**config.mk**
```make
export PLATFORM = asap7
export DESIGN_NAME = keypad_scanner_flat
export DESIGN_NICKNAME = d
export VERILOG_FILES = /design/src/rtl/keypad_pkg.sv /design/src/rtl/keypad_if.sv /design/src/rtl/keypad_row_sync.sv /design/src/rtl/keypad_scanner.sv /design/src/flat_wrapper.sv
export SDC_FILE = /design/constraint.sdc
export NUM_CORES = 1
export LEC_CHECK = 0
export ABC_AREA = 1
export BUFFER_PORTS_ARGS = -buffer_cell BUFx2_ASAP7_75t_R
export CORE_MARGIN = 2
export CORE_UTILIZATION = 40
export CORNER = BC
export CTS_CLUSTER_SIZE = 40
export DETAILED_ROUTE_END_ITERATION = 12
export GPL_ROUTABILITY_DRIVEN = 0
export PLACE_DENSITY_LB_ADDON = 0.08
export SYNTH_ARGS = -nofsm -noshare
export SYNTH_HDL_FRONTEND = slang
export SYNTH_SLANG_ARGS = --single-unit
```
**constraint.sdc**
```tcl
# times in ps, capacitances in fF
create_clock -name clk -period 225 [get_ports clk]
set_input_delay 45 -clock clk [delete_from_list [all_inputs] [get_ports clk]]
set_output_delay 45 -clock clk [all_outputs]
set_load 2 [all_outputs]
```
**src/rtl/keypad_pkg.sv**
```systemverilog
// Shared types and constants for the 4x4 keypad scanner.
package keypad_pkg;

  localparam int unsigned ROW_W     = 4;
  localparam int unsigned COL_W     = 4;
  localparam int unsigned ROW_IDX_W = 2;
  localparam int unsigned COL_IDX_W = 2;
  localparam int unsigned KEY_W     = ROW_IDX_W + COL_IDX_W;

  typedef enum logic [1:0] {
    ST_SCAN,
    ST_DEBOUNCE,
    ST_REPORT,
    ST_RELEASE
  } state_t;

  // Index of the lowest row bit that reads 0 (closed); 0 when none is closed.
  function automatic logic [ROW_IDX_W-1:0] lowest_zero(input logic [ROW_W-1:0] row);
    logic [ROW_IDX_W-1:0] idx;
    logic                 found;
    idx   = '0;
    found = 1'b0;
    for (int unsigned i = 0; i < ROW_W; i++) begin
      if (!row[i] && !found) begin
        idx   = ROW_IDX_W'(i);
        found = 1'b1;
      end
    end
    return idx;
  endfunction

  // Active-low one-hot column drive for a column index.
  function automatic logic [COL_W-1:0] col_drive(input logic [COL_IDX_W-1:0] idx);
    return ~(COL_W'(1) << idx);
  endfunction

endpackage

```
**src/rtl/keypad_if.sv**
```systemverilog
// Key hand-off between the scanner (master) and its consumer (slave).
interface keypad_if;
  import keypad_pkg::*;

  logic [KEY_W-1:0] key_code;
  logic             key_valid;
  logic             key_ack;
  logic             overrun;

  modport master (
    output key_code,
    output key_valid,
    output overrun,
    input  key_ack
  );

  modport slave (
    input  key_code,
    input  key_valid,
    input  overrun,
    output key_ack
  );

endinterface

```
**src/rtl/keypad_row_sync.sv**
```systemverilog
// Two-flop synchronizer for the asynchronous keypad row inputs; idles high.
module keypad_row_sync
  import keypad_pkg::*;
(
  input  logic             clk,
  input  logic             rst,
  input  logic [ROW_W-1:0] i_row,
  output logic [ROW_W-1:0] o_row_s
);

  logic [ROW_W-1:0] r_meta;
  logic [ROW_W-1:0] r_sync;

  // Shift the raw rows through two flops; reset to the idle (all-open) level.
  always_ff @(posedge clk or posedge rst) begin
    if (rst) begin
      r_meta <= '1;
      r_sync <= '1;
    end else begin
      r_meta <= i_row;
      r_sync <= r_meta;
    end
  end

  assign o_row_s = r_sync;

endmodule

```
**src/rtl/keypad_scanner.sv**
```systemverilog
// 4x4 matrix keypad scanner: column scan, press/release debounce, one-slot
// key buffer with acknowledge and sticky overrun flag.
module keypad_scanner
  import keypad_pkg::*;
#(
  parameter int unsigned SCAN_DIV     = 1000,
  parameter int unsigned DEBOUNCE_CNT = 20000
) (
  input  logic             clk,
  input  logic             rst,
  input  logic [ROW_W-1:0] row_in,
  output logic [COL_W-1:0] col_out,
  keypad_if.master         key_bus
);

  localparam int unsigned CNT_MAX   = (SCAN_DIV > DEBOUNCE_CNT + 1) ? SCAN_DIV : DEBOUNCE_CNT + 1;
  localparam int unsigned CNT_W     = (CNT_MAX > 1) ? $clog2(CNT_MAX) : 1;
  localparam logic [CNT_W-1:0] SCAN_LAST = CNT_W'(SCAN_DIV - 1);
  localparam logic [CNT_W-1:0] DEB_LAST  = CNT_W'(DEBOUNCE_CNT - 1);
  localparam logic [CNT_W-1:0] CNT_ONE   = CNT_W'(1);

  logic [ROW_W-1:0]     w_row_s;

  state_t               r_state,     w_state_nxt;
  logic [CNT_W-1:0]     r_cnt,       w_cnt_nxt;
  logic [COL_IDX_W-1:0] r_col,       w_col_nxt;
  logic [ROW_IDX_W-1:0] r_row_idx,   w_row_idx_nxt;
  logic [ROW_W-1:0]     r_pattern,   w_pattern_nxt;
  logic [KEY_W-1:0]     r_key_code,  w_key_code_nxt;
  logic                 r_key_valid, w_key_valid_nxt;
  logic                 r_overrun,   w_overrun_nxt;
  logic [COL_W-1:0]     r_col_out;
  logic [COL_IDX_W-1:0] w_col_inc;

  keypad_row_sync u_row_sync (
    .clk     (clk),
    .rst     (rst),
    .i_row   (row_in),
    .o_row_s (w_row_s)
  );

  assign w_col_inc = r_col + COL_IDX_W'(1);

  // State, shared dwell/debounce counter, column index and key slot registers.
  always_ff @(posedge clk or posedge rst) begin
    if (rst) begin
      r_state     <= ST_SCAN;
      r_cnt       <= '0;
      r_col       <= '0;
      r_row_idx   <= '0;
      r_pattern   <= '1;
      r_key_code  <= '0;
      r_key_valid <= 1'b0;
      r_overrun   <= 1'b0;
      r_col_out   <= col_drive('0);
    end else begin
      r_state     <= w_state_nxt;
      r_cnt       <= w_cnt_nxt;
      r_col       <= w_col_nxt;
      r_row_idx   <= w_row_idx_nxt;
      r_pattern   <= w_pattern_nxt;
      r_key_code  <= w_key_code_nxt;
      r_key_valid <= w_key_valid_nxt;
      r_overrun   <= w_overrun_nxt;
      // Registered from the next index so col_out moves on the same edge as r_col.
      r_col_out   <= col_drive(w_col_nxt);
    end
  end

  // Next-state logic for the scan FSM and the key slot handshake.
  always_comb begin
    w_state_nxt     = r_state;
    w_cnt_nxt       = r_cnt;
    w_col_nxt       = r_col;
    w_row_idx_nxt   = r_row_idx;
    w_pattern_nxt   = r_pattern;
    w_key_code_nxt  = r_key_code;
    w_key_valid_nxt = r_key_valid;
    w_overrun_nxt   = r_overrun;

    case (r_state)
      ST_SCAN: begin
        if (r_cnt == SCAN_LAST) begin
          w_cnt_nxt = '0;
          if (&w_row_s) begin
            w_col_nxt = w_col_inc;
          end else begin
            w_pattern_nxt = w_row_s;
            w_row_idx_nxt = lowest_zero(w_row_s);
            w_state_nxt   = ST_DEBOUNCE;
          end
        end else begin
          w_cnt_nxt = r_cnt + CNT_ONE;
        end
      end

      ST_DEBOUNCE: begin
        if (w_row_s == r_pattern) begin
          if (r_cnt == DEB_LAST) begin
            w_cnt_nxt   = '0;
            w_state_nxt = ST_REPORT;
          end else begin
            w_cnt_nxt = r_cnt + CNT_ONE;
          end
        end else begin
          w_cnt_nxt   = '0;
          w_col_nxt   = w_col_inc;
          w_state_nxt = ST_SCAN;
        end
      end

      ST_REPORT: begin
        w_cnt_nxt   = '0;
        w_state_nxt = ST_RELEASE;
      end

      ST_RELEASE: begin
        if (&w_row_s) begin
          if (r_cnt == DEB_LAST) begin
            w_cnt_nxt   = '0;
            w_col_nxt   = w_col_inc;
            w_state_nxt = ST_SCAN;
          end else begin
            w_cnt_nxt = r_cnt + CNT_ONE;
          end
        end else begin
          w_cnt_nxt = '0;
        end
      end

      default: begin
        w_cnt_nxt   = '0;
        w_state_nxt = ST_SCAN;
      end
    endcase

    // An ack in the REPORT cycle frees the slot for the new key instead of clearing it.
    if (r_state == ST_REPORT) begin
      if (!r_key_valid || key_bus.key_ack) begin
        w_key_code_nxt  = {r_row_idx, r_col};
        w_key_valid_nxt = 1'b1;
      end else begin
        w_overrun_nxt = 1'b1;
      end
    end else if (key_bus.key_ack && r_key_valid) begin
      w_key_valid_nxt = 1'b0;
      w_overrun_nxt   = 1'b0;
    end
  end

  assign col_out           = r_col_out;
  assign key_bus.key_code  = r_key_code;
  assign key_bus.key_valid = r_key_valid;
  assign key_bus.overrun   = r_overrun;

endmodule

```
**src/flat_wrapper.sv**
```systemverilog
// flat-port wrapper written by rule: the top's interface ports become plain ports
module keypad_scanner_flat import keypad_pkg::*;
#(
  parameter int unsigned SCAN_DIV     = 1000,
  parameter int unsigned DEBOUNCE_CNT = 20000
)
  (clk, rst, row_in, col_out, key_bus_key_code, key_bus_key_valid, key_bus_overrun, key_bus_key_ack);
  keypad_if key_bus_i ();
  input  logic clk;
  input  logic rst;
  input  logic [ROW_W-1:0] row_in;
  output logic [COL_W-1:0] col_out;
  output wire logic [$bits(key_bus_i.key_code)-1:0] key_bus_key_code;
  output wire logic [$bits(key_bus_i.key_valid)-1:0] key_bus_key_valid;
  output wire logic [$bits(key_bus_i.overrun)-1:0] key_bus_overrun;
  input wire logic [$bits(key_bus_i.key_ack)-1:0] key_bus_key_ack;
  assign key_bus_key_code = key_bus_i.key_code;
  assign key_bus_key_valid = key_bus_i.key_valid;
  assign key_bus_overrun = key_bus_i.overrun;
  assign key_bus_i.key_ack = key_bus_key_ack;
  keypad_scanner #(.SCAN_DIV(SCAN_DIV), .DEBOUNCE_CNT(DEBOUNCE_CNT)) u_core (.clk(clk), .rst(rst), .row_in(row_in), .col_out(col_out), .key_bus(key_bus_i));
endmodule
```
==> results of run 1 <==
==> per-stage QoR <==
step           hold WS [ps]  utilization, %  std cells  area (µm²)  total power [mW]
3_5_place_dp           31.1            47.7        364        41.4             0.220
4_1_cts                10.4            49.1        379        42.6             0.358
2_1_floorplan          30.8               -        278        38.1             0.213
6_report               11.9            49.1        379        42.6             0.353
3_3_place_gp           31.0            47.7        364        41.4             0.220
5_1_grt                8.36            49.1        379        42.6             0.369
==> layout by cell type, fill, tap and decap left out, types with 8 or more instances in the layout <==
cell type / instances
NAND2x1_ASAP7_75t_R: 25
NAND2x2_ASAP7_75t_R: 8
BUFx2_ASAP7_75t_R: 26
DFFASRHQNx1_ASAP7_75t_R: 43
AND2x2_ASAP7_75t_R: 9
INVx1_ASAP7_75t_R: 36
AO21x1_ASAP7_75t_R: 11
TIEHIx1_ASAP7_75t_R: 43
OAI21x1_ASAP7_75t_R: 8
NOR2x1_ASAP7_75t_R: 25
==> worst register-to-register path: cells and delay by family, from the launching register on <==
family	cells	stage delay, ps
DFF	1	59
buffers and inverters	1	13
and+or+nand+nor	6	127
==> sequential cells by signal (all words and copies together) (netlist names) <==
name                       count
u_core.r_col                   2
u_core.u_row_sync.o_row_s      4
u_core.u_row_sync.r_meta       4
u_core.col_out                 4
u_core.key_bus.key_valid       1
u_core.r_state                 2
u_core.r_row_idx               2
u_core.r_cnt                  15
u_core.key_bus.key_code        4
u_core.key_bus.overrun         1
u_core.r_pattern               4
==> cells by family after synthesis <==
kind of cell	share of synthesized area (%)
xor+xnor	6.18
simple gates	32.7
buf+inv	7.07
flops	44.9
other cells	0.120
compound gates	9.08
==> layer usage <==
metal | vias up | share of wire (%) | global-route usage [%]
M5 | 0 | 1.7 | 1.01
M2 | 1124 | 42 | 8.47
M6 | 0 | 0 | 0
M4 | 8 | 6.1 | 1.53
M1 | 825 | - | -
M7 | - | 0 | 0
M3 | 45 | 50 | 7.76
==> final cells by class <==
class | instances | area share (%)
flip-flops and latches | 43 | 38.3
clock buffers | 6 | 1.03
multi-input cells | 145 | 40.8
inverters | 43 | 4.93
tie cells | 43 | 4.41
well taps | 68 | 4.65
repair buffers | 29 | 5.54
clock inverters | 2 | 0.342
==> where the power goes <==
part	switching (mW)	internal (mW)	total (mW)
Clock	0.0967	0.0410	0.138
Sequential	0.00192	0.183	0.185
Combinational	0.0193	0.0109	0.0302
Total	0.118	0.235	0.353
==> worst min path at each step <==
| stage | cells after the start | slack [ps] | from | endpoint |
|---|---|---|---|---|
| final | 2 | 12 | row_in[2] | u_core.u_row_sync.r_meta[2] |
| after global routing | 2 | 8 | row_in[0] | u_core.u_row_sync.r_meta[0] |
| after global placement | 1 | 31 | u_core.u_row_sync.r_meta[3] | u_core.u_row_sync.o_row_s[3] |
| after detailed placement | 1 | 31 | u_core.u_row_sync.r_meta[0] | u_core.u_row_sync.o_row_s[0] |
| after floorplan | 1 | 31 | u_core.u_row_sync.r_meta[0] | u_core.u_row_sync.o_row_s[0] |
| after CTS | 2 | 10 | row_in[2] | u_core.u_row_sync.r_meta[2] |
==> what timing repair did <==
| item | in CTS | in global routing |
|---|---|---|
| hold buffers | 4 | 0 |
| hold endpoints to repair | 4 | 0 |
| setup buffers | 3 | 0 |
| setup endpoints to repair | 2 | 0 |
==> flow_metrics.env, run 1 <==
export IMPL_synth_top_cell_by_area="DFFASRHQNx1_ASAP7_75t_R"
export IMPL_core_area_um2=86.8
export IMPL_timing_critical_path_depth=7
export IMPL_cts_buffers_inserted=5
export IMPL_cts_tree="built"
export IMPL_cp_startpoint="u_core.r_cnt[1]"
export IMPL_max_clock_freq_mhz=4750
export IMPL_timing_slew_headroom_pct=71.0
export IMPL_worstSetupEndpoint="u_core.r_cnt[10]"
export IMPL_numClockSinks=43
export IMPL_multi_input_area_um2=17.4
export IMPL_io_pins=17
export IMPL_postLayoutSetupSlackWorst_ps=14.6
export IMPL_detail_route_drc_violations=0
export IMPL_regToRegEndpoint="u_core.r_cnt[10]"
export IMPL_timing_critical_path_required_ps=253
export IMPL_area_growth_syn_to_layout_pct=17.4
export IMPL_worst_setup_path_type="register to register"
export IMPL_finalWirelength_um=527
export IMPL_critical_path_max_stage_delay_ps=59
export IMPL_num_rows=34
export IMPL_synth_async_sr_flop_share_pct=100
export IMPL_ff_latch_area_um2=16.3
export IMPL_preCtsSetupSlack_ps=1.93
export IMPL_post_drt_via_cell_ratio=5.28
export IMPL_synth_seq_cells=43
export IMPL_first_global_vias=1987
export IMPL_synth_most_common_cell="DFFASRHQNx1_ASAP7_75t_R"
export IMPL_dominantRegCellSynth="DFFASRHQNx1_ASAP7_75t_R"
export IMPL_avg_cell_area_syn_um2=0.154
export IMPL_yosys_cell_types_count=31
export IMPL_min_delay_path_class="input port to register"
export IMPL_synthesis_area_um2=36.3
export IMPL_yosysWarnings=1
export IMPL_report_final_slew_viol_count=0
export IMPL_path_max_fanout=5
export IMPL_final_nets=317
export IMPL_route_antenna_remaining_nets=0
export IMPL_route_detailed_wl_per_inst_um=1.39
export IMPL_finalCritPeriodShare_pct=93.5
export IMPL_timing_setup_tns_ps=0
export IMPL_worstPathBufferInverterCount=1
export IMPL_critical_path_cell_sequence="NOR2x2 -> NAND3x2 -> NOR3x1 -> NAND3x1 -> NOR2x1 -> INVx1 -> AND3x4"
export IMPL_floorplan_die_height_um=13.5
export IMPL_diodes=0
export IMPL_grt_first_pass_wirelength_um=923
export IMPL_power_leakage_nw=21.9
export IMPL_cp_slowest_cell="DFFASRHQNx1_ASAP7_75t_R"
export IMPL_finalWorstPathRequiredPeriod_ps=210
export IMPL_insertion_delay_ps=41
export IMPL_cap_violations=0
export IMPL_tightestPinTransition_ps=92.8
export IMPL_synth_sequential_area_ratio_pct=44.9
export IMPL_vias=2002
export IMPL_clock_tree_root_cell="BUFx2_ASAP7_75t_R"
export IMPL_clkSlewWorstSetupHoldPaths_ps=29
export IMPL_reg2reg_slack_ps=15
export IMPL_startpoint_of_the_lowest_slack_register_to_register_path="u_core.r_cnt[1]"
export IMPL_rsz_0062_raised_after_global_routing="false"
export IMPL_drive_above_1_share_pct=32.2
export IMPL_numPortBuffers=16
export IMPL_timing_final_hold_violations=0
export IMPL_max_vdd_ir_drop_uv=3210
export IMPL_dpl_hpwl_um=396
export IMPL_wl_m2_um=222
export IMPL_drt_pre_antenna_iters=3
export IMPL_report_final_setup_viol=0
export IMPL_cts_htree_levels=2
export IMPL_post_synth_main_area_contributors="DFFASRHQNx1_ASAP7_75t_R (45%), NAND2x1_ASAP7_75t_R (6.0%), NOR2x1_ASAP7_75t_R (6.0%), INVx1_ASAP7_75t_R (4.3%), AND3x4_ASAP7_75t_R (3.9%)"
export IMPL_final_fill_count=491
export IMPL_post_synth_top_area_fraction_pct=44.9
export IMPL_grt_use_total_pct=3.86
export IMPL_status="complete, no violations"
export IMPL_synth_commonest_cells="DFFASRHQNx1_ASAP7_75t_R (43), INVx1_ASAP7_75t_R (36), NAND2x1_ASAP7_75t_R (25), NOR2x1_ASAP7_75t_R (25), AO21x1_ASAP7_75t_R (11)"
export IMPL_synthesis_instances=236
export IMPL_route_m3_wl_um=262
export IMPL_cp_top_family="simple AND/OR/NAND/NOR gates"
export IMPL_m4WireLength_um=32
export IMPL_initial_core_utilization_pct=41.8
export IMPL_ctsLongestPathBuffers=2
export IMPL_rr_worst_depth=7
export IMPL_critical_path_arrival_ps=239
export IMPL_grt_max_degree=44
export IMPL_floorplan_die_width_um=13.5
export IMPL_drt_iter0_drc=42
export IMPL_endpoint_kind="register"
export IMPL_clock_skew_ps=4.58
export IMPL_worstSetupStartpointType="register"
export IMPL_power_per_cell_area_nw_per_um2=8280
export IMPL_floorplan_die_area_um2=183
export IMPL_post_cts_resized_instances=0
export IMPL_grt_overflow_total=0
No activity file was read; power rests on OpenSTA's default activity.
==> inputs of run 2 (changes only) <==
SYNTH_HIERARCHICAL = 1   (was default)
SYNTH_MINIMUM_KEEP_SIZE = 0   (was default)
==> run 2 against run 1 <==
Register-to-register slack improved by 5 ps. Via count rose by 3.3%. Critical path depth rose by 2. Power rose by 6.6%. Global-route usage fell by 0.089 points. Wire length fell by 1.7%. Critical endpoint is now u_core/col_out[0]. Largest cell class unchanged.
==> flow_metrics.env, run 2 <==
export IMPL_status="complete, no violations"
export IMPL_drt_iter0_drc=44
export IMPL_diodes=0
export IMPL_grt_overflow_total=0
export IMPL_worstSetupStartpointType="register"
export IMPL_max_vdd_ir_drop_uv=2780
export IMPL_synth_async_sr_flop_share_pct=100
export IMPL_min_delay_path_class="input port to asynchronous set/reset pin"
export IMPL_ctsLongestPathBuffers=2
export IMPL_synthesis_instances=254
export IMPL_synth_seq_cells=43
export IMPL_synth_sequential_area_ratio_pct=44.1
export IMPL_numClockSinks=43
export IMPL_timing_setup_tns_ps=0
export IMPL_worstPathBufferInverterCount=1
export IMPL_worst_setup_path_type="register to register"
export IMPL_clock_skew_ps=4.72
export IMPL_synth_commonest_cells="DFFASRHQNx1_ASAP7_75t_R (43), INVx1_ASAP7_75t_R (40), NOR2x1_ASAP7_75t_R (28)"
export IMPL_grt_use_total_pct=3.77
export IMPL_cp_top_family="simple AND/OR/NAND/NOR gates"
export IMPL_yosysWarnings=34
export IMPL_grt_max_degree=36
export IMPL_post_synth_top_area_fraction_pct=44.1
export IMPL_grt_first_pass_wirelength_um=917
export IMPL_post_cts_resized_instances=0
export IMPL_numPortBuffers=16
export IMPL_maxUsedRoutingLayer="M5"
export IMPL_path_max_fanout=5
export IMPL_avg_cell_area_syn_um2=0.146
export IMPL_synthesis_area_um2=37.0
export IMPL_sw_frac_of_total_pct=33.1
export IMPL_drt_pre_antenna_iters=3
export IMPL_post_drt_via_cell_ratio=5.21
export IMPL_seq_power_share_pct=49.8
export IMPL_endpoint_kind="register"
export IMPL_timing_slew_headroom_pct=81.9
export IMPL_floorplan_die_area_um2=185
export IMPL_rsz_0062_raised_after_global_routing="false"
export IMPL_most_common_layout_cells="DFFASRHQNx1_ASAP7_75t_R (43), TIEHIx1_ASAP7_75t_R (43), INVx1_ASAP7_75t_R (40)"
export IMPL_largest_register_ffs=15
export IMPL_timing_final_hold_violations=0
export IMPL_report_final_setup_viol=0
export IMPL_floorplan_die_width_um=13.6
export IMPL_tightestPinTransition_ps=57.8
export IMPL_route_antenna_remaining_nets=0
export IMPL_m4WireLength_um=30
export IMPL_yosys_cell_types_count=31
export IMPL_cts_buffers_inserted=5
export IMPL_post_route_total_power_uw=376
export IMPL_num_rows=35
export IMPL_route_m3_wl_um=258
export IMPL_floorplan_die_height_um=13.6
export IMPL_dominantRegCellSynth="DFFASRHQNx1_ASAP7_75t_R"
export IMPL_drive_above_1_share_pct=32.1
export IMPL_cp_slowest_cell="DFFASRHQNx1_ASAP7_75t_R"
export IMPL_area_growth_syn_to_layout_pct=17.3
export IMPL_vias=2069
export IMPL_clock_tree_root_cell="BUFx2_ASAP7_75t_R"
export IMPL_power_leakage_nw=22.5
export IMPL_report_final_slew_viol_count=0
export IMPL_clock_power_share_pct=42.2
export IMPL_io_pins=17
export IMPL_insertion_delay_ps=42
export IMPL_placed_area_um2=42.4
export IMPL_switchingPower_uw=125
export IMPL_clkSlewWorstSetupHoldPaths_ps=32
export IMPL_detail_route_drc_violations=0
export IMPL_final_nets=333
export IMPL_first_global_vias=1980
export IMPL_critical_path_max_stage_delay_ps=65
export IMPL_p_int_uw=252
export IMPL_finalWirelength_um=518
export IMPL_initial_core_utilization_pct=41.0
export IMPL_finalCritPeriodShare_pct=91.3
export IMPL_synth_top_cell_by_area="DFFASRHQNx1_ASAP7_75t_R"
export IMPL_critical_path_cell_sequence="INVx2 -> NAND2x1 -> NOR2x1 -> NAND2x1 -> NOR3x1 -> AOI21x1 -> NAND3x1 -> NAND2x2 -> NAND2x2"
export IMPL_max_clock_freq_mhz=4870
export IMPL_dpl_hpwl_um=411
export IMPL_wl_m2_um=215
export IMPL_synth_most_common_cell="DFFASRHQNx1_ASAP7_75t_R"
export IMPL_timing_critical_path_required_ps=254
export IMPL_post_synth_main_area_contributors="DFFASRHQNx1_ASAP7_75t_R (44%), NOR2x1_ASAP7_75t_R (6.6%), NAND2x2_ASAP7_75t_R (5.1%), NAND2x1_ASAP7_75t_R (5.0%), INVx1_ASAP7_75t_R (4.7%)"
export IMPL_cts_tree="built"
export IMPL_cts_htree_levels=2
export IMPL_power_per_cell_area_nw_per_um2=8670
export IMPL_core_area_um2=90.3
export IMPL_cap_violations=0
export IMPL_route_detailed_wl_per_inst_um=1.30
export IMPL_register_with_the_most_flip_flops="u_core/r_cnt"
export IMPL_critical_path_arrival_ps=235
export IMPL_finalWorstPathRequiredPeriod_ps=205
export IMPL_combinationalPowerShare_pct=8.0
export IMPL_post_route_cell_area_um2=43.4
==> run 2: worst paths after layout <==
check / to / slack [ps] / cells past startpoint / start
max in group asynchronous: u_core/col_out[2] / 163 / 3 / rst
setup / recovery: u_core/col_out[0] / 20 / 9 / u_core/r_cnt[5]
hold / removal: u_core/u_row_sync/r_meta[2] / 4 / 2 / rst
min in group clk: u_core/u_row_sync/r_meta[3] / 10 / 2 / row_in[3]
setup reg to reg: u_core/col_out[0] / 20 / 9 / u_core/r_cnt[5]
hold reg to reg: u_core/u_row_sync/o_row_s[1] / 36 / 1 / u_core/u_row_sync/r_meta[1]
==> run 2: layer usage <==
metal	global-route usage (%)	vias up
M1	-	863
M6	0	0
M3	7.80	46
M7	0	-
M2	8.09	1149
M4	1.28	11
M5	1.15	0
==> run 2: through the flow <==
stage               hold WS (ps)  instances  setup slack (ps)  util (%)
finish                      3.91        397              19.6      48.0
global route                1.13        397              8.58      48.0
CTS                         3.76        397              20.7      48.0
detailed placement          34.5        385              26.0      46.9
global placement            34.4        385              26.6      46.9
floorplan                   34.3        295              27.6         -
==> run 2: power groups by stage <==
stage               combinational [mW]  clock (mW)  sequential, mW
finish                          0.0301       0.159           0.188
global route                    0.0324       0.172           0.188
CTS                             0.0304       0.163           0.188
global placement                0.0287           0           0.193
detailed placement              0.0289           0           0.194
floorplan                       0.0225           0           0.193
==> run 2: cells by family (layout without fill, tap and decap cells) <==
group	Yosys count	in the layout	share of synthesized area [%]
xor+xnor	8	8	3.51
simple gates	108	108	33.2
flops	43	43	44.1
other cells	2	43	0.236
compound gates	30	30	9.66
buf+inv	63	95	9.34
==> run 2: final cells by class <==
class,instances,area (µm²)
clock buffer,6,0.539
clock inverter,2,0.175
fill,490,46.9
inverter,59,3.02
multi-input combinational,146,17.1
sequential,43,16.3
tap,70,2.04
tie,43,1.88
timing repair buffer,28,2.27
==> run 2: timing repair <==
item / 4_1_cts / 5_1_grt
hold endpoints to repair: 4 / 0
endpoints found under the setup margin: 0 / 0
hold buffers: 4 / 0
setup buffers: 0 / 0
==> inputs of run 3 (changes only) <==
clock period = 260 ps   (was 225 ps; I/O delays follow)
==> run 3 against run 2 <==
Sequential share of layout area rose by 0.63 points. Setup slack improved by 18 ps. Flip-flop and latch count did not move. Via count fell by 2.9%. Global-route usage barely moved. Wire length rose by 1.4%. Highest routed layer unchanged. Critical path depth did not move. Count of clock-buffer cells in the layout fell by 1. Cell count fell by 2.3%.
==> flow_metrics.env, run 3 (synthesized netlist as in run 2, its figures left out) <==
export IMPL_worstPathBufferInverterCount=3
export IMPL_area_growth_syn_to_layout_pct=15.3
export IMPL_hold_slack_ps=4.93
export IMPL_first_global_vias=1987
export IMPL_clock_tree_root_cell="BUFx2_ASAP7_75t_R"
export IMPL_cap_violations=0
export IMPL_cp_top_family="simple AND/OR/NAND/NOR gates"
export IMPL_status="complete, no violations"
export IMPL_startpoint_of_the_lowest_slack_register_to_register_path="u_core/u_row_sync/o_row_s[1]"
export IMPL_rr_worst_depth=9
export IMPL_grt_use_total_pct=3.77
export IMPL_power_leakage_nw=21.1
export IMPL_min_delay_path_class="input port to register"
export IMPL_timing_slew_headroom_pct=61.2
export IMPL_timing_setup_tns_ps=0
export IMPL_regToRegEndpoint="u_core/r_cnt[9]"
export IMPL_core_area_um2=90.3
export IMPL_finalWirelength_um=525
export IMPL_max_clock_freq_mhz=4500
export IMPL_diodes=0
export IMPL_ctsLongestPathBuffers=2
export IMPL_worstSetupEndpoint="u_core/r_cnt[9]"
export IMPL_cts_post_setup_buffers_inserted=0
export IMPL_critical_path_arrival_ps=251
export IMPL_tightestPinTransition_ps=124
export IMPL_endpoint_kind="register"
export IMPL_power_per_cell_area_nw_per_um2=7410
export IMPL_floorplan_die_height_um=13.6
export IMPL_critical_path_cell_sequence="INVx3 -> AND2x2 -> NAND2x2 -> NOR2x1 -> INVx1 -> AND2x2 -> OAI21x1 -> INVx1 -> NOR2x1"
export IMPL_drt_iter0_drc=40
export IMPL_detail_route_drc_violations=0
export IMPL_post_route_total_power_uw=316
export IMPL_drt_pre_antenna_iters=2
export IMPL_drive_above_1_share_pct=30.2
export IMPL_rsz_0062_raised_after_global_routing="false"
export IMPL_post_cts_resized_instances=0
export IMPL_cts_htree_levels=2
export IMPL_finalWorstPathRequiredPeriod_ps=222
export IMPL_register_with_the_most_flip_flops="u_core/r_cnt"
export IMPL_grt_first_pass_wirelength_um=908
export IMPL_floorplan_die_width_um=13.6
export IMPL_timing_critical_path_depth=9
export IMPL_cts_buffers_inserted=5
export IMPL_timing_final_hold_violations=0
export IMPL_report_final_setup_viol=0
export IMPL_worst_setup_path_type="register to register"
export IMPL_worstSetupStartpointType="register"
export IMPL_num_rows=35
export IMPL_reg2reg_slack_ps=38
export IMPL_timing_critical_path_required_ps=289
export IMPL_clkSlewWorstSetupHoldPaths_ps=34
export IMPL_report_final_slew_viol_count=0
export IMPL_route_detailed_wl_per_inst_um=1.35
export IMPL_io_pins=17
export IMPL_cts_tree="built"
export IMPL_largest_register_ffs=15
export IMPL_postLayoutCoreUtil_pct=47.2
export IMPL_insertion_delay_ps=42
export IMPL_most_common_layout_cells="DFFASRHQNx1_ASAP7_75t_R (43), TIEHIx1_ASAP7_75t_R (43), INVx1_ASAP7_75t_R (40)"
export IMPL_path_max_fanout=14
export IMPL_final_fill_count=501
export IMPL_floorplan_die_area_um2=185
export IMPL_cp_startpoint="u_core/u_row_sync/o_row_s[1]"
export IMPL_grt_overflow_total=0
export IMPL_numClockSinks=43
export IMPL_vias=2009
export IMPL_grt_max_degree=18
export IMPL_critical_path_max_stage_delay_ps=50
export IMPL_dpl_hpwl_um=423
export IMPL_numPortBuffers=16
export IMPL_post_drt_via_cell_ratio=5.18
export IMPL_final_nets=324
export IMPL_initial_core_utilization_pct=41.0
export IMPL_quantity_of_hold_fixing_buffers_added_after_cts=0
export IMPL_route_antenna_remaining_nets=0
export IMPL_finalCritPeriodShare_pct=85.5
export IMPL_cp_slowest_cell="DFFASRHQNx1_ASAP7_75t_R"
export IMPL_max_vdd_ir_drop_uv=2060
export IMPL_clock_skew_ps=4.22
-- run 3: changes by cell type in the layout (fill, tap and decap cells not counted), sizes merged --
cell	previous run	this run
CKINVDC	0	1
BUF	34	24
-- run 3: worst min path at each step --
stage	from	to	slack, ps	cells past startpoint
after floorplan	u_core/u_row_sync/r_meta[0]	u_core/u_row_sync/o_row_s[0]	34	1
after global placement	u_core/u_row_sync/r_meta[1]	u_core/u_row_sync/o_row_s[1]	35	1
after detailed placement	u_core/u_row_sync/r_meta[1]	u_core/u_row_sync/o_row_s[1]	35	1
after CTS	row_in[1]	u_core/u_row_sync/r_meta[1]	4	1
after global routing	row_in[2]	u_core/u_row_sync/r_meta[2]	0.6	1
final	row_in[1]	u_core/u_row_sync/r_meta[1]	5	1
-- run 3: where the power goes --
| group | switching, mW | total, mW | internal, mW |
|---|---|---|---|
| clock network | 0.0929 | 0.128 | 0.0354 |
| logic | 0.0175 | 0.0253 | 0.00784 |
| registers | 0.00221 | 0.162 | 0.160 |
-- run 3: metal layers --
layer  vias up  GRT usage, %  wire length, µm
M7           -             0                0
M6           0             0                0
M5           0          1.20               12
M4          10          1.32               28
M3          41          7.72              267
M2        1113          8.10              217
M1         845             -                -
-- run 3: layout make-up --
cell class,count,area [µm²],share of cell area [%]
Inverter,59,3.02,7.07
Clock buffer,5,0.365,0.854
Multi-Input combinational cell,146,17.1,40.2
Tie cell,43,1.88,4.41
Timing Repair Buffer,19,1.43,3.35
Sequential cell,43,16.3,38.2
Tap cell,70,2.04,4.78
Clock inverter,3,0.481,1.13
-- run 3: metrics by stage --
stage	cells	setup slack [ps]	instance area (µm²)
2_1_floorplan	295	62.6	38.8
3_3_place_gp	380	45.1	41.8
3_5_place_dp	380	42.9	41.8
4_1_cts	388	36.0	42.7
5_1_grt	388	27.1	42.7
6_report	388	37.8	42.7
-- run 3: worst register-to-register path, delay by kind of cell (launching register included) --
kind	cells	stage delay (ps)
AND/OR/NAND/NOR	5	71
flip-flops	1	50
buffers and inverters	3	46
AO/OA/AOI/OAI	1	42
